[config.mk]
export PLATFORM = ihp-sg13g2
export DESIGN_NAME = uart_fifo_param
export DESIGN_NICKNAME = d
export VERILOG_FILES = /design/src/rtl/uart_pkg.sv /design/src/rtl/uart_fifo.sv /design/src/rtl/uart_fifo_param.sv
export SDC_FILE = /design/constraint.sdc
export NUM_CORES = 1
export LEC_CHECK = 0
export ABC_AREA = 1
export BUFFER_PORTS_ARGS = -buffer_cell sg13g2_buf_2
export CORE_MARGIN = 17
export CORE_UTILIZATION = 50
export DETAILED_ROUTE_END_ITERATION = 12
export HOLD_SLACK_MARGIN = 0.1
export PLACE_DENSITY = 0.72
export SLEW_MARGIN = 20
export SYNTH_ARGS = -nofsm -noshare
export SYNTH_HDL_FRONTEND = slang
export SYNTH_HIERARCHICAL = 1
export SYNTH_SLANG_ARGS = --single-unit
[constraint.sdc]
create_clock -name clock -period 1.8 [get_ports clock]
set_input_delay 0.18 -clock clock [delete_from_list [all_inputs] [get_ports clock]]
set_output_delay 0.18 -clock clock [all_outputs]
set_load 0.005 [all_outputs]
[src/rtl/uart_pkg.sv]
// Shared types and constants for the parametrised UART: FSM state encoding
// and the oversampling constants used by both the RX and TX sequencers.
package uart_pkg;

  typedef enum logic [2:0] {
    IDLE,
    START,
    DATA,
    PARITY,
    STOP
  } uart_state_t;

  localparam int OVS       = 16;
  localparam int MID_START = 7;

endpackage

[src/rtl/uart_fifo.sv]
// Circular FIFO with registered empty/full flags and a first-word-fall-through head.
// A push into a full FIFO is accepted only when a pop happens in the same cycle.
module uart_fifo
  import uart_pkg::*;
#(
  parameter int DBIT   = 8,
  parameter int FIFO_W = 2
) (
  input  logic            clock,
  input  logic            reset,
  input  logic            push,
  input  logic            pop,
  input  logic [DBIT-1:0] w_data,
  output logic [DBIT-1:0] r_data,
  output logic            empty,
  output logic            full
);

  localparam int DEPTH = 2 ** FIFO_W;

  logic [DBIT-1:0]   mem [DEPTH];
  logic [FIFO_W-1:0] wptr, rptr, wptr_inc, rptr_inc;
  logic              push_ok, pop_ok;

  assign pop_ok   = pop & ~empty;
  assign push_ok  = push & (~full | pop_ok);
  assign wptr_inc = wptr + 1'b1;
  assign rptr_inc = rptr + 1'b1;

  always_ff @(posedge clock) begin
    if (push_ok) mem[wptr] <= w_data;
  end

  always_ff @(posedge clock) begin
    if (!reset) begin
      wptr  <= '0;
      rptr  <= '0;
      empty <= 1'b1;
      full  <= 1'b0;
    end else begin
      if (push_ok) wptr <= wptr_inc;
      if (pop_ok)  rptr <= rptr_inc;
      case ({push_ok, pop_ok})
        2'b10: begin
          empty <= 1'b0;
          full  <= (wptr_inc == rptr);
        end
        2'b01: begin
          full  <= 1'b0;
          empty <= (rptr_inc == wptr);
        end
        default: ;
      endcase
    end
  end

  // Head reads as zero while empty so the output is defined out of reset.
  assign r_data = empty ? '0 : mem[rptr];

endmodule

[src/rtl/uart_fifo_param.sv]
// Full-duplex UART, 16x oversampled, runtime baud divisor, RX/TX FIFOs, sticky errors.
// Optional parity bit and rx_parity_err when UART_PARITY_EN is defined.
//   state  | meaning
//   IDLE   | line idle (RX: waiting for low, TX: waiting for data on a tick)
//   START  | start bit (RX: qualify at mid-bit)
//   DATA   | data bits, LSB first, 16 ticks each
//   PARITY | parity bit (only with UART_PARITY_EN)
//   STOP   | stop bit, SB_TICK ticks
module uart_fifo_param
  import uart_pkg::*;
#(
  parameter int DBIT    = 8,
  parameter int SB_TICK = 16,
  parameter int DVSR_W  = 11,
  parameter int FIFO_W  = 2
) (
  input  logic              clock,
  input  logic              reset,
  input  logic [DVSR_W-1:0] baud_div,
  input  logic              rd,
  input  logic              wr,
  input  logic [DBIT-1:0]   w_data,
  output logic [DBIT-1:0]   r_data,
  output logic              rx_empty,
  output logic              tx_full,
  output logic              rx_overrun,
  output logic              rx_frame_err,
  input  logic              err_clr,
`ifdef UART_PARITY_EN
  input  logic              parity_odd,
  output logic              rx_parity_err,
`endif
  input  logic              rx,
  output logic              tx
);

  localparam logic [5:0] S_MID   = 6'(MID_START);
  localparam logic [5:0] S_BIT   = 6'(OVS - 1);
  localparam logic [5:0] SB_LAST = 6'(SB_TICK - 1);
  localparam logic [3:0] N_LAST  = 4'(DBIT - 1);

  // Divisor is captured at each wrap so a mid-period change cannot overrun the compare.
  logic [DVSR_W-1:0] baud_cnt, div_q;
  logic              tick;

  assign tick = (baud_cnt == div_q);

  always_ff @(posedge clock) begin
    if (!reset || tick) begin
      baud_cnt <= '0;
      div_q    <= baud_div;
    end else begin
      baud_cnt <= baud_cnt + 1'b1;
    end
  end

  logic rx_meta, rx_sync;

  always_ff @(posedge clock) begin
    if (!reset) begin
      rx_meta <= 1'b1;
      rx_sync <= 1'b1;
    end else begin
      rx_meta <= rx;
      rx_sync <= rx_meta;
    end
  end

  logic            rx_push, rx_full, tx_pop, tx_empty;
  logic [DBIT-1:0] rx_word, tx_head;

  uart_fifo #(.DBIT(DBIT), .FIFO_W(FIFO_W)) u_rx_fifo (
    .clock(clock), .reset(reset), .push(rx_push), .pop(rd), .w_data(rx_word),
    .r_data(r_data), .empty(rx_empty), .full(rx_full)
  );

  uart_fifo #(.DBIT(DBIT), .FIFO_W(FIFO_W)) u_tx_fifo (
    .clock(clock), .reset(reset), .push(wr), .pop(tx_pop), .w_data(w_data),
    .r_data(tx_head), .empty(tx_empty), .full(tx_full)
  );

  uart_state_t     rx_state, rx_state_n;
  logic [5:0]      rs, rs_n;
  logic [3:0]      rn, rn_n;
  logic [DBIT-1:0] rb, rb_n;
  logic            frame_set;
`ifdef UART_PARITY_EN
  logic            par_set;
`endif

  assign rx_word = rb;

  always_ff @(posedge clock) begin
    if (!reset) begin
      rx_state <= IDLE;
      rs       <= '0;
      rn       <= '0;
      rb       <= '0;
    end else begin
      rx_state <= rx_state_n;
      rs       <= rs_n;
      rn       <= rn_n;
      rb       <= rb_n;
    end
  end

  always_comb begin
    rx_state_n = rx_state;
    rs_n       = rs;
    rn_n       = rn;
    rb_n       = rb;
    rx_push    = 1'b0;
    frame_set  = 1'b0;
`ifdef UART_PARITY_EN
    par_set    = 1'b0;
`endif
    case (rx_state)
      IDLE: if (!rx_sync) begin
        rx_state_n = START;
        rs_n       = '0;
      end
      START: if (tick) begin
        if (rs == S_MID) begin
          rs_n = '0;
          rn_n = '0;
          rx_state_n = rx_sync ? IDLE : DATA;
        end else begin
          rs_n = rs + 1'b1;
        end
      end
      DATA: if (tick) begin
        if (rs == S_BIT) begin
          rs_n = '0;
          rb_n = {rx_sync, rb[DBIT-1:1]};
          if (rn == N_LAST) begin
`ifdef UART_PARITY_EN
            rx_state_n = PARITY;
`else
            rx_state_n = STOP;
`endif
          end else begin
            rn_n = rn + 1'b1;
          end
        end else begin
          rs_n = rs + 1'b1;
        end
      end
`ifdef UART_PARITY_EN
      PARITY: if (tick) begin
        if (rs == S_BIT) begin
          rs_n       = '0;
          rx_state_n = STOP;
          par_set    = (rx_sync != ((^rb) ^ parity_odd));
        end else begin
          rs_n = rs + 1'b1;
        end
      end
`endif
      STOP: if (tick) begin
        if (rs == SB_LAST) begin
          rx_push    = 1'b1;
          frame_set  = ~rx_sync;
          rx_state_n = IDLE;
        end else begin
          rs_n = rs + 1'b1;
        end
      end
      default: rx_state_n = IDLE;
    endcase
  end

  // A simultaneous rd frees a slot, so the incoming frame is not lost then.
  logic overrun_set;
  assign overrun_set = rx_push & rx_full & ~rd;

  always_ff @(posedge clock) begin
    if (!reset) begin
      rx_overrun    <= 1'b0;
      rx_frame_err  <= 1'b0;
`ifdef UART_PARITY_EN
      rx_parity_err <= 1'b0;
`endif
    end else begin
      if (overrun_set)  rx_overrun <= 1'b1;
      else if (err_clr) rx_overrun <= 1'b0;
      if (frame_set)    rx_frame_err <= 1'b1;
      else if (err_clr) rx_frame_err <= 1'b0;
`ifdef UART_PARITY_EN
      if (par_set)      rx_parity_err <= 1'b1;
      else if (err_clr) rx_parity_err <= 1'b0;
`endif
    end
  end

  uart_state_t     tx_state, tx_state_n;
  logic [5:0]      ts, ts_n;
  logic [3:0]      tn, tn_n;
  logic [DBIT-1:0] tb, tb_n;
  logic            tx_reg, tx_n, load;
`ifdef UART_PARITY_EN
  logic            tp, tp_n;
`endif

  assign tx = tx_reg;

  always_ff @(posedge clock) begin
    if (!reset) begin
      tx_state <= IDLE;
      ts       <= '0;
      tn       <= '0;
      tb       <= '0;
      tx_reg   <= 1'b1;
`ifdef UART_PARITY_EN
      tp       <= 1'b0;
`endif
    end else begin
      tx_state <= tx_state_n;
      ts       <= ts_n;
      tn       <= tn_n;
      tb       <= tb_n;
      tx_reg   <= tx_n;
`ifdef UART_PARITY_EN
      tp       <= tp_n;
`endif
    end
  end

  // Frames start on a tick so every bit, including the start bit, is exactly 16 ticks.
  always_comb begin
    tx_state_n = tx_state;
    ts_n       = ts;
    tn_n       = tn;
    tb_n       = tb;
    tx_n       = tx_reg;
    tx_pop     = 1'b0;
    load       = 1'b0;
`ifdef UART_PARITY_EN
    tp_n       = tp;
`endif
    case (tx_state)
      IDLE: begin
        tx_n = 1'b1;
        if (tick && !tx_empty) load = 1'b1;
      end
      START: if (tick) begin
        if (ts == S_BIT) begin
          ts_n       = '0;
          tn_n       = '0;
          tx_state_n = DATA;
          tx_n       = tb[0];
        end else begin
          ts_n = ts + 1'b1;
        end
      end
      DATA: if (tick) begin
        if (ts == S_BIT) begin
          ts_n = '0;
          tb_n = tb >> 1;
          if (tn == N_LAST) begin
`ifdef UART_PARITY_EN
            tx_state_n = PARITY;
            tx_n       = tp;
`else
            tx_state_n = STOP;
            tx_n       = 1'b1;
`endif
          end else begin
            tn_n = tn + 1'b1;
            tx_n = tb[1];
          end
        end else begin
          ts_n = ts + 1'b1;
        end
      end
`ifdef UART_PARITY_EN
      PARITY: if (tick) begin
        if (ts == S_BIT) begin
          ts_n       = '0;
          tx_state_n = STOP;
          tx_n       = 1'b1;
        end else begin
          ts_n = ts + 1'b1;
        end
      end
`endif
      STOP: if (tick) begin
        if (ts == SB_LAST) begin
          if (!tx_empty) begin
            load = 1'b1;
          end else begin
            tx_state_n = IDLE;
            tx_n       = 1'b1;
          end
        end else begin
          ts_n = ts + 1'b1;
        end
      end
      default: begin
        tx_state_n = IDLE;
        tx_n       = 1'b1;
      end
    endcase
    if (load) begin
      tx_pop     = 1'b1;
      tb_n       = tx_head;
      ts_n       = '0;
      tx_state_n = START;
      tx_n       = 1'b0;
`ifdef UART_PARITY_EN
      tp_n       = (^tx_head) ^ parity_odd;
`endif
    end
  end

endmodule
==> summary.md, run 1 <==
| Metric | Value |
|---|---|
| Largest net degree at the start of global routing | `17` |
| Max incr delay on CP | `380 ps` |
| Tapcells | `0` |
| WP buf/inv | `1` |
| Mapped Area | `14160 µm²` |
| Mapped Cells | `931` |
| Max-fanout violation count | `1` |
| Total Wirelength | `22.87 mm` |
| Die H | `202.3 µm` |
| CTS max path bufs | `3` |
| Post-layout nets | `1232` |
| # IOs | `38` |
| Final non-filler cell area | `17550 µm²` |
| Status | `finished, violations left` |
| Hold Startpoint | `rd` |
| HPWL Detailed | `16.81 mm` |
| Top-area cell type share of the netlist area | `0.5154` |
| Synth area leader | `dfrbpq_1` |
| Num CTS Buffers | `49` |
| Violated checks | `fanout limit` |
| Die Area | `40920 µm²` |
| Hold path cells | `4` |
| Biggest regs | `u_rx_fifo/mem: 32 flops, u_tx_fifo/mem: 32 flops` |
| Worst Path Required | `2050 ps` |
| Power Density | `549.6 nW/µm²` |
| 1st-iter DRT viols | `240` |
| CTS tree | `done` |
| Synthesis-to-finish area growth | `23.95%` |
| Critical path type | `reg -> reg` |
| Element type at the critical path start | `flip-flop` |
| Number of unique standard cell types used by synthesis | `31` |
| Worst r2r path cells | `11` |
| Syn Area/Cell | `15.21 µm²` |
| Vias per inst | `5.119` |
| First-pass GRT wire length | `37.86 mm` |
| GPL Wtd Cong | `0.4859` |
| DRC errors left | `0` |
| Tightest Pin Transition | `321.7 ps` |
| Pre-antenna DRT Iters | `4` |
| Row count | `44` |
| Cell family with most CP delay | `simple AND/OR/NAND/NOR gates` |
| RR Endpoint | `u_tx_fifo/wptr[1]` |
| Metal2 Wirelength | `12.98 mm` |
| Crit path max fanout | `5` |
| Critical-path top delay cell | `dlygate4sd3_1` |
| CTS root buffer | `buf_8` |
| Core area | `27940 µm²` |
| ANT nets after route | `0` |
| Max-slew violation count | `0` |
| Initial Utilization | `0.5068` |
| Peak Freq | `0.5980 GHz` |
| Top_reg_cell synth | `dfrbpq_1` |
| Critical R2R Launch | `baud_cnt[0]` |
| Worst EP arrival | `1920 ps` |
| Number of global-route vias before repair | `6441` |
| Static Leak | `756.3 nW` |
| Seq/Total Area, Yosys | `0.5154` |
| DIE WIDTH | `202.3 µm` |
| Utilization after layout | `0.6282` |
| Final min period | `1672 ps` |
| Final hold violations | `0` |
| Antenna Cells | `0` |
| Worst skew pair latency | `370 ps` |
| Flops & latches, synth | `149` |
| Clock transition at the registers of the reported paths | `30 ps` |
| Min-Delay Endpoint | `u_rx_fifo/full` |
| Total of max-cap violations | `0` |
| Post-DP Area | `15450 µm²` |
| Critical Path Most Common Cell | `nand2_2` |
| R2R setup slack | `130 ps` |
| Port bufs | `37` |
| Final non-filler cell total | `1216` |
| Yosys warning count | `5` |
| Total GRT Usage | `0.07688` |
| Initial antenna violation count | `0` |
| Top cells by area, synth | `dfrbpq_1 52%, nand2_1 11%, a21oi_1 4.8%, o21ai_1 3.8%, nor2_1 3.7%` |
| Routed length per instance | `18.80 µm` |
| Final period util | `0.9290` |
| Worst rel slew slack | `0.8717` |
| Layout cell share with drive strength beyond 1 | `0.1497` |
| Critical path, cell by cell | `xnor2_1, nand3_1, nor2_2, nand2_2, nor2b_2, nand2_2, nand2_1, nand2_2, o21ai_1, a21oi_1, dlygate4sd3_1` |
| CTS H-Tree Depth | `5` |
| Hold crit path type | `in -> reg` |
| Setup crit end kind | `flip-flop` |
| Routed vias | `6225` |
| Dpl cells | `1122` |
| Total global routing overflow | `0` |
| Post-route clock skew | `8.539 ps` |
| WL Metal3 | `9.535 mm` |
| VDD IR max | `14470 µV` |
| Endpoints failing setup | `0` |
| CTS sink count | `149` |
| Routed wl Metal4 | `349 µm` |
## Yosys cell counts (all sizes together), types with 10 or more instances
| cell type | instances |
|---|---|
| a21oi | 77 |
| buf | 30 |
| dfrbpq | 149 |
| inv | 103 |
| mux2 | 11 |
| nand2 | 265 |
| nand2b | 39 |
| nand3 | 36 |
| nor2 | 75 |
| nor2b | 18 |
| nor3 | 36 |
| o21ai | 59 |
| xnor2 | 10 |
| xor2 | 12 |
## kinds of logic (layout without fill, tap and decap cells)
family,after synthesis,count (layout),share of synthesized area
XOR/XNOR,22,22,0.02255
AND/OR/NAND/NOR,476,476,0.2801
multiplexers,11,11,0.01409
AO/OA/AOI/OAI,137,137,0.08866
other,3,149,0.001537
buffers and inverters,133,272,0.07764
flip-flops,149,149,0.5154
## metrics by stage
stage / hold WS [ps] / setup WS (ps) / power, mW / TNS, ps
after floorplan: 252.6 / 301.7 / 5.643 / 0
after detailed placement: 268.7 / -13.90 / 5.834 / -154.0
after global routing: 183.2 / -2.431 / 9.990 / -2.431
after global placement: 266.7 / 7.774 / 5.812 / 0
after CTS: 166.7 / 22.88 / 9.687 / 0
final: 175.0 / 127.8 / 9.647 / 0
## report_power, final
part           switching (mW)  total [mW]  internal, mW
Combinational           0.479       0.843         0.364
Clock                    1.15        3.80          2.65
Sequential              0.122        5.00          4.88
Total                    1.75        9.65          7.89
## worst min-delay path: stages
cell,delay [ps]
buf_2,80
nand2_2,70
o21ai_1,70
a21oi_1,70
## repair_timing
action,in CTS,in global routing
endpoints found under the setup margin,29,71
endpoints found under the hold margin,54,0
hold buffers,25,0
setup buffers,0,9
gates resized for setup,1,15
pin swaps,0,5
## worst max-delay path by stage
stage,startpoint,to,slack (ps),cells after the start
6_report,baud_cnt[0],u_tx_fifo/wptr[1],130,11
5_1_grt,baud_cnt[0],rx_overrun,-2,9
4_1_cts,baud_cnt[3],u_tx_fifo/wptr[1],20,12
3_5_place_dp,baud_cnt[3],u_rx_fifo/mem[0][7],-10,13
3_3_place_gp,baud_cnt[3],u_rx_fifo/mem[0][7],8,13
2_1_floorplan,baud_cnt[0],u_tx_fifo/mem[2][0],300,14
## per-layer routing
| metal | up-vias | share of wire | GRT usage |
|---|---|---|---|
| Metal1 | 3473 | - | - |
| Metal3 | 77 | 0.42 | 0.1171 |
| Metal2 | 2675 | 0.57 | 0.2001 |
| Metal4 | 0 | 0.015 | 0 |
| Metal5 | - | 0 | 0 |
## cells in the final DEF (no fill, tap or decap)
cell,netlist,final
a21oi_1,75,75
a21oi_2,2,2
a22oi_1,1,1
and2_1,3,3
buf_1,9,35
buf_16,2,16
buf_2,9,43
buf_4,8,5
buf_8,2,34
dfrbpq_1,149,149
dlygate4sd3_1,0,25
inv_1,87,97
inv_2,4,5
inv_4,3,3
inv_8,9,9
mux2_1,11,11
nand2_1,221,219
nand2_2,44,46
nand2b_1,39,39
nand3_1,36,36
nand3b_1,2,2
nand4_1,2,2
nor2_1,72,71
nor2_2,3,4
nor2b_1,13,13
nor2b_2,5,5
nor3_1,27,26
nor3_2,9,10
o21ai_1,59,59
tiehi,3,149
xnor2_1,10,10
xor2_1,12,12
## final cells by class
class	count	area (µm²)
Inverter	103	700.4
Tie cell	149	1081
Clock inverter	11	59.88
Multi-Input combinational cell	646	5759
Clock buffer	49	1504
Timing Repair Buffer	109	1149
Fill cell	1444	10390
Sequential cell	149	7299
(Power assumes the default switching activity.)
==> run 2: changes to the inputs <==
--- a/config.mk
+++ b/config.mk
@@ -7,11 +7,14 @@
 export LEC_CHECK = 0
 export ABC_AREA = 1
 export BUFFER_PORTS_ARGS = -buffer_cell sg13g2_buf_2
+export CAP_MARGIN = 20
 export CORE_MARGIN = 17
 export CORE_UTILIZATION = 50
+export CTS_BUF_LIST = sg13g2_buf_2
 export DETAILED_ROUTE_END_ITERATION = 12
 export HOLD_SLACK_MARGIN = 0.1
 export PLACE_DENSITY = 0.72
+export SKIP_CTS_REPAIR_TIMING = 1
 export SLEW_MARGIN = 20
 export SYNTH_ARGS = -nofsm -noshare
 export SYNTH_HDL_FRONTEND = slang
==> run 2 against run 1 <==
Against the previous run:
- the run still ends with fanout limit unresolved
- design area shrank 6.2%
- critical path depth unchanged
- largest cell class unchanged
- final cell count shrank 0.33%
- power shrank 26%
- critical endpoint is now tb[1]
- clock skew increased by 12 ps
- setup slack gained 19 ps
- critical path type unchanged
==> summary.md, run 2 (synthesis gave the netlist of run 1 again) <==
| Metric | Value |
|---|---|
| DIE WIDTH | `202.3 µm (unchanged)` |
| Area of the multi-input gates | `5755 µm² (was 5759 µm²)` |
| Final setup margin | `147.2 ps (was 127.8 ps)` |
| Post-DP Area | `15450 µm² (unchanged)` |
| Setup crit end kind | `flip-flop (unchanged)` |
| # IOs | `38 (unchanged)` |
| Tapcells | `0 (unchanged)` |
| Hold crit path type | `in -> reg (unchanged)` |
| Port bufs | `37 (unchanged)` |
| Violated checks | `fanout limit (unchanged)` |
| Clock transition at the registers of the reported paths | `50 ps (was 30 ps)` |
| Initial antenna violation count | `0 (unchanged)` |
| Critical-path top delay cell | `dfrbpq_1 (was dlygate4sd3_1)` |
| Post-layout nets | `1228 (was 1232)` |
| DRC errors left | `0 (unchanged)` |
| Crit path max fanout | `8 (was 5)` |
| Total GRT Usage | `0.07542 (was 0.07688)` |
| Cell family with most CP delay | `buffers and inverters (was simple AND/OR/NAND/NOR gates)` |
| Vias per inst | `5.122 (was 5.119)` |
| Post-Place Worst Slack | `-13.90 ps (unchanged)` |
| Pre-antenna DRT Iters | `4 (unchanged)` |
| Final hold violations | `0 (unchanged)` |
| Commonest non-fill, non-tap cell in the layout | `nand2_1 (unchanged)` |
| Power Density | `435.4 nW/µm² (was 549.6 nW/µm²)` |
| Core area | `27940 µm² (unchanged)` |
| Row count | `44 (unchanged)` |
| Total Wirelength | `22.68 mm (was 22.87 mm)` |
| Tightest Pin Transition | `324.3 ps (was 321.7 ps)` |
| Worst EP arrival | `1980 ps (was 1920 ps)` |
| Element type at the critical path start | `flip-flop (unchanged)` |
| Metal4 Use GR | `0.0008682 (was 0)` |
| GRT busiest layer | `Metal2 (unchanged)` |
| Final period util | `0.9182 (was 0.9290)` |
| ANT nets after route | `0 (unchanged)` |
| WP buf/inv | `3 (was 1)` |
| Worst Path Required | `2130 ps (was 2050 ps)` |
| Endpoints failing setup | `0 (unchanged)` |
| Die H | `202.3 µm (unchanged)` |
| VDD IR max | `8043 µV (was 14470 µV)` |
| CTS max path bufs | `3 (unchanged)` |
| Fill cell count | `1576 (was 1444)` |
| CTS sink count | `149 (unchanged)` |
| Number of global-route vias before repair | `6345 (was 6441)` |
| Routed vias | `6208 (was 6225)` |
| Critical path type | `reg -> reg (unchanged)` |
| Final min period | `1653 ps (was 1672 ps)` |
| Max-fanout violation count | `1 (unchanged)` |
| Static Leak | `779.6 nW (was 756.3 nW)` |
| Dpl cells | `1122 (unchanged)` |
| Post-route clock skew | `20.74 ps (was 8.539 ps)` |
| Worst skew pair latency | `450 ps (was 370 ps)` |
| First-pass GRT wire length | `37.28 mm (was 37.86 mm)` |
| 1st-iter DRT viols | `272 (was 240)` |
| Synthesis-to-finish area growth | `16.22% (was 23.95%)` |
| Layout cell share with drive strength beyond 1 | `0.1485 (was 0.1497)` |
| Max incr delay on CP | `240 ps (was 380 ps)` |
| Peak Freq | `0.6050 GHz (was 0.5980 GHz)` |
| Total global routing overflow | `0 (unchanged)` |
| CTS H-Tree Depth | `5 (unchanged)` |
| Die Area | `40920 µm² (unchanged)` |
| Routed length per instance | `18.72 µm (was 18.80 µm)` |
| Worst rel slew slack | `0.8707 (was 0.8717)` |
| Largest net degree at the start of global routing | `17 (unchanged)` |
| Biggest regs | `u_rx_fifo/mem: 32 flops, u_tx_fifo/mem: 32 flops (unchanged)` |
| Initial Utilization | `0.5068 (unchanged)` |
| Grt Metal3 use | `0.1163 (was 0.1171)` |
| Final non-filler cell area | `16460 µm² (was 17550 µm²)` |
| Num CTS Buffers | `49 (unchanged)` |
| HPWL Detailed | `16.81 mm (unchanged)` |
| Total of max-cap violations | `0 (unchanged)` |
| Status | `finished, violations left (unchanged)` |
| CTS root buffer | `buf_2 (was buf_8)` |
| CTS tree | `done (unchanged)` |
| Critical path, cell by cell | `xnor2_1, nand3_1, nor2_2, nand2_2, nor2b_2, buf_1, buf_1, buf_1, o21ai_1, nor2_1, nor2_1 (was xnor2_1, nand3_1, nor2_2, nand2_2, nor2b_2, nand2_2, nand2_1, nand2_2, o21ai_1, a21oi_1, dlygate4sd3_1)` |
| Final non-filler cell total | `1212 (was 1216)` |
| Most frequent cells in the layout | `220 x nand2_1, 149 x dfrbpq_1, 149 x tiehi, 98 x inv_1, 92 x buf_2 (was 219 x nand2_1, 149 x dfrbpq_1, 149 x tiehi, 97 x inv_1, 75 x a21oi_1)` |
| Critical Path Most Common Cell | `buf_1 (was nand2_2)` |
| Max-slew violation count | `0 (unchanged)` |
| GR Util Metal2 | `0.1936 (was 0.2001)` |
| GPL Wtd Cong | `0.4859 (unchanged)` |
| Fin Setup TNS | `0 ps (unchanged)` |
| Antenna Cells | `0 (unchanged)` |
| Register area | `7299 µm² (unchanged)` |
## run 2: cell count changes in the layout (fill, tap and decap cells not counted), sizes merged
cell         delta
dlygate4sd3     -1
buf             -3
## run 2: routing by layer
metal   share of wire  vias up  routed length (µm)
Metal4          0.019        0                 437
Metal3           0.42       87                9537
Metal5              0        -                   0
Metal2           0.56     2667               12710
Metal1              -     3454                   -
## run 2: stage by stage
step	hold WS, ps	util	power [mW]
CTS	-130.1	0.5708	7.153
floorplan	252.6	-	5.643
global placement	266.7	0.5528	5.812
global route	201.6	0.5890	7.477
finish	265.6	0.5890	7.166
detailed placement	268.7	0.5528	5.834
## run 2: final cells by class
| type | count | area share |
|---|---|---|
| Clock buffer | 49 | 0.02701 |
| Timing Repair Buffer | 105 | 0.06802 |
| Clock inverter | 11 | 0.003638 |
| Multi-Input combinational cell | 646 | 0.3497 |
| Tie cell | 149 | 0.06570 |
| Sequential cell | 149 | 0.4435 |
| Inverter | 103 | 0.04244 |
## run 2: power breakdown
part | internal (mW) | switching (mW) | total [mW]
clock network | 0.554 | 0.810 | 1.36
logic | 0.362 | 0.476 | 0.838
registers | 4.84 | 0.123 | 4.96
total | 5.76 | 1.41 | 7.17
## run 2: worst min-delay path, cell delays in order
cell           delay, ps
dlygate4sd3_1        340
buf_2                 70
nand2b_1              50
## run 2: worst paths after layout
check | start | end | slack (ps) | depth (start not counted)
min reg2reg | tn[3] | tn[3] | 280 | 1
max reg2reg | baud_cnt[0] | tb[1] | 150 | 11
min | rx | rx_meta | 270 | 3
max | baud_cnt[0] | tb[1] | 150 | 11
==> run 3: changes to the inputs <==
--- a/config.mk
+++ b/config.mk
@@ -18,5 +18,4 @@
 export SLEW_MARGIN = 20
 export SYNTH_ARGS = -nofsm -noshare
 export SYNTH_HDL_FRONTEND = slang
-export SYNTH_HIERARCHICAL = 1
 export SYNTH_SLANG_ARGS = --single-unit
==> run 3 against run 2 <==
Against the previous run:
- the flow still finishes with violations (fanout limit)
- critical path depth rose by 1
- clock skew fell by 2.7 ps
- maximum frequency fell by 0.70%
- first-iteration DRC count rose by 11%
- final cell count fell by 2.0%
- synthesized cell count fell by 3.4%
==> summary.md, run 3 <==
| Metric | Value |
|---|---|
| Pre-antenna DRT Iters | `4 (unchanged)` |
| Comb pwr share | `0.115 (was 0.117)` |
| Worst rel slew slack | `0.8776 (was 0.8707)` |
| Register area | `7299 µm² (unchanged)` |
| Post-synth top cells | `212 x nand2_1, 149 x dfrbpq_1, 77 x a21oi_1 (was 221 x nand2_1, 149 x dfrbpq_1, 87 x inv_1)` |
| Commonest non-fill, non-tap cell in the layout | `nand2_1 (unchanged)` |
| GPL Wtd Cong | `0.4752 (was 0.4859)` |
| Worst EP arrival | `1990 ps (was 1980 ps)` |
| Setup crit end kind | `flip-flop (unchanged)` |
| Total global routing overflow | `0 (unchanged)` |
| Max-fanout violation count | `1 (unchanged)` |
| First-pass GRT wire length | `35.69 mm (was 37.28 mm)` |
| Seq/Total Area, Yosys | `0.5338 (was 0.5154)` |
| Total Wirelength | `21.85 mm (was 22.68 mm)` |
| Top-area cell type share of the netlist area | `0.5338 (was 0.5154)` |
| Area of the multi-input gates | `5603 µm² (was 5755 µm²)` |
| DIE WIDTH | `199.4 µm (was 202.3 µm)` |
| CTS max path bufs | `3 (unchanged)` |
| Routed vias | `6198 (was 6208)` |
| Sw power | `1.428 mW (was 1.409 mW)` |
| Hold crit path type | `reg -> reg (was in -> reg)` |
| Synthesis-to-finish area growth | `17.57% (was 16.22%)` |
| R2R setup slack | `140 ps (was 150 ps)` |
| Number of global-route vias before repair | `6303 (was 6345)` |
| Total of max-cap violations | `0 (unchanged)` |
| Top_reg_cell synth | `dfrbpq_1 (unchanged)` |
| Crit path max fanout | `8 (unchanged)` |
| Element type at the critical path start | `flip-flop (unchanged)` |
| Num CTS Buffers | `49 (unchanged)` |
| Most frequent cells in the layout | `211 x nand2_1, 149 x dfrbpq_1, 149 x tiehi, 93 x buf_2, 83 x inv_1 (was 220 x nand2_1, 149 x dfrbpq_1, 149 x tiehi, 98 x inv_1, 92 x buf_2)` |
| Compound-cell area share of the yosys netlist | `0.1056 (was 0.08866)` |
| Final period util | `0.9247 (was 0.9182)` |
| Total GRT Usage | `0.07432 (was 0.07542)` |
| Final hold violations | `0 (unchanged)` |
| Core area | `26760 µm² (was 27940 µm²)` |
| Most frequent cell after synthesis | `nand2_1 (unchanged)` |
| Final min period | `1664 ps (was 1653 ps)` |
| Largest net degree at the start of global routing | `17 (unchanged)` |
| Syn Area/Cell | `15.21 µm² (about the same)` |
| Row count | `43 (was 44)` |
| Die Area | `39750 µm² (was 40920 µm²)` |
| Vias per inst | `5.217 (was 5.122)` |
| Antenna Cells | `0 (unchanged)` |
| ANT nets after route | `0 (unchanged)` |
| # IOs | `38 (unchanged)` |
| DRC errors left | `0 (unchanged)` |
| Net Sw Frac | `0.2006 (was 0.1966)` |
| Critical R2R Launch | `ts[3] (was baud_cnt[0])` |
| Final non-filler cell total | `1188 (was 1212)` |
| XOR/XNOR Fraction of Synth Area | `0.02654 (was 0.02255)` |
| Top cells by area, synth | `dfrbpq_1 53%, nand2_1 11%, a21oi_1 5.1%, o21ai_1 4.7%, nand3_1 4.5% (was dfrbpq_1 52%, nand2_1 11%, a21oi_1 4.8%, o21ai_1 3.8%, nor2_1 3.7%)` |
| Number of unique standard cell types used by synthesis | `31 (unchanged)` |
| Port bufs | `37 (unchanged)` |
| Simple-gate portion of the synthesized area | `0.2627 (was 0.2801)` |
| Initial Utilization | `0.5109 (was 0.5068)` |
| Yosys warning count | `1 (was 5)` |
| Endpoints failing setup | `0 (unchanged)` |
| Mapped Cells | `899 (was 931)` |
| Flops & latches, synth | `149 (unchanged)` |
| Worst r2r path cells | `12 (was 11)` |
| Power Density | `442.6 nW/µm² (was 435.4 nW/µm²)` |
| Min-Delay Endpoint | `rx_sync (was rx_meta)` |
| Mux share of post-synthesis cell area | `0.01460 (was 0.01409)` |
| Violated checks | `fanout limit (unchanged)` |
| Clock transition at the registers of the reported paths | `60 ps (was 50 ps)` |
| CTS H-Tree Depth | `5 (unchanged)` |
| Die H | `199.4 µm (was 202.3 µm)` |
| VDD IR max | `11210 µV (was 8043 µV)` |
| Post-layout nets | `1204 (was 1228)` |
| Largest family of logic cells by synthesized area | `simple AND/OR/NAND/NOR gates (unchanged)` |
| RR Endpoint | `tb[3] (was tb[1])` |
| Peak Freq | `0.6008 GHz (was 0.6050 GHz)` |
| Hold path cells | `1 (was 3)` |
| Mapped Area | `13670 µm² (was 14160 µm²)` |
| Biggest regs | `u_rx_fifo.mem: 32 flops, u_tx_fifo.mem: 32 flops (was u_rx_fifo/mem: 32 flops, u_tx_fifo/mem: 32 flops)` |
| 1st-iter DRT viols | `302 (was 272)` |
| CTS tree | `done (unchanged)` |
| Hold Startpoint | `rx_meta (was rx)` |
| Initial antenna violation count | `0 (unchanged)` |
| Tapcells | `0 (unchanged)` |
| Worst Path Required | `2130 ps (about the same)` |
| Post-route clock skew | `18.06 ps (was 20.74 ps)` |
| Synth area leader | `dfrbpq_1 (unchanged)` |
| CTS root buffer | `buf_2 (unchanged)` |
| Dpl cells | `1103 (was 1122)` |
| HPWL Detailed | `16.27 mm (was 16.81 mm)` |
| Clk network pwr share | `0.191 (was 0.190)` |
| Static Leak | `723.2 nW (was 779.6 nW)` |
| CTS sink count | `149 (unchanged)` |
| Worst skew pair latency | `450 ps (about the same)` |
| Overall power | `7.115 mW (was 7.166 mW)` |
| Layout cell share with drive strength beyond 1 | `0.09596 (was 0.1485)` |
| Internal | `5.687 mW (was 5.757 mW)` |
| Status | `finished, violations left (unchanged)` |
| Routed length per instance | `18.39 µm (was 18.72 µm)` |
| Max-slew violation count | `0 (unchanged)` |
| Critical path type | `reg -> reg (unchanged)` |
| Tightest Pin Transition | `307.0 ps (was 324.3 ps)` |
| Seq pwr share | `0.694 (was 0.693)` |
| Fill cell count | `1470 (was 1576)` |
[run 3: changes by cell type in the layout (fill, tap and decap cells not counted), moves of 9 or more]
cell      previous run  this run
nand2_2             45        10
nand3_1             36        68
nand2b_1            39        20
buf_1               32        49
inv_1               98        83
o21ai_1             59        71
inv_8                9         0
nand2_1            220       211
[run 3: final cells by class]
class | instances | area share
timing repair buffer | 119 | 0.07325
inverter | 74 | 0.02551
tie | 149 | 0.06727
sequential | 149 | 0.4541
multi-input combinational | 637 | 0.3485
clock inverter | 11 | 0.003725
clock buffer | 49 | 0.02765
[run 3: worst max path at each step]
stage | start | endpoint | slack [ps] | depth (start not counted)
3_5_place_dp | ts[0] | tb[3] | 110 | 12
2_1_floorplan | rs[0] | u_rx_fifo.mem[2][1] | 490 | 10
6_report | ts[3] | tb[3] | 140 | 12
5_1_grt | ts[3] | tb[3] | -30 | 12
4_1_cts | ts[0] | tb[3] | 90 | 12
3_3_place_gp | ts[0] | tb[3] | 180 | 12
[run 3: cells by family (layout without fill, tap and decap cells)]
| group | Yosys count | in the layout |
|---|---|---|
| AOI/OAI and AO/OA | 157 | 157 |
| xor gates and xnor gates | 25 | 25 |
| buffers and inverters | 112 | 253 |
| DFF | 149 | 149 |
| muxes | 11 | 11 |
| other | 1 | 149 |
| and+or+nand+nor | 444 | 444 |
[run 3: routing by layer]
layer / GRT usage / wire length, µm
Metal5: 0 / 4
Metal4: 0 / 353
Metal3: 0.1172 / 9114
Metal2: 0.1873 / 12380
[run 3: through the flow]
step	util	instance area (µm²)	worst slack, ps	setup TNS, ps	hold slack, ps
6_report	0.6007	16080	135.5	0	272.7
5_1_grt	0.6007	16080	-25.49	-25.49	225.5
4_1_cts	0.5853	15660	92.97	0	-125.3
3_5_place_dp	0.5664	15160	110.2	0	258.7
3_3_place_gp	0.5664	15160	183.2	0	256.4
2_1_floorplan	-	14750	494.6	0	252.6
[run 3: power groups by stage]
stage	logic [mW]	registers [mW]	clock network [mW]
3_5_place_dp	0.772	5.01	0
6_report	0.821	4.94	1.36
2_1_floorplan	0.611	4.97	0
5_1_grt	0.930	4.95	1.52
3_3_place_gp	0.756	5.01	0
4_1_cts	0.777	4.94	1.38
[run 3: critical path, stage by stage, from the launching register on]
cell and delay (ps):
dfrbpq_1 230, inv_1 50, nor3_1 110, nand2_2 110
a21oi_2 120, nand3_1 150, buf_1 160, buf_1 160
buf_2 140, nand2_1 110, inv_1 80, nor2_1 90
nor2_1 50
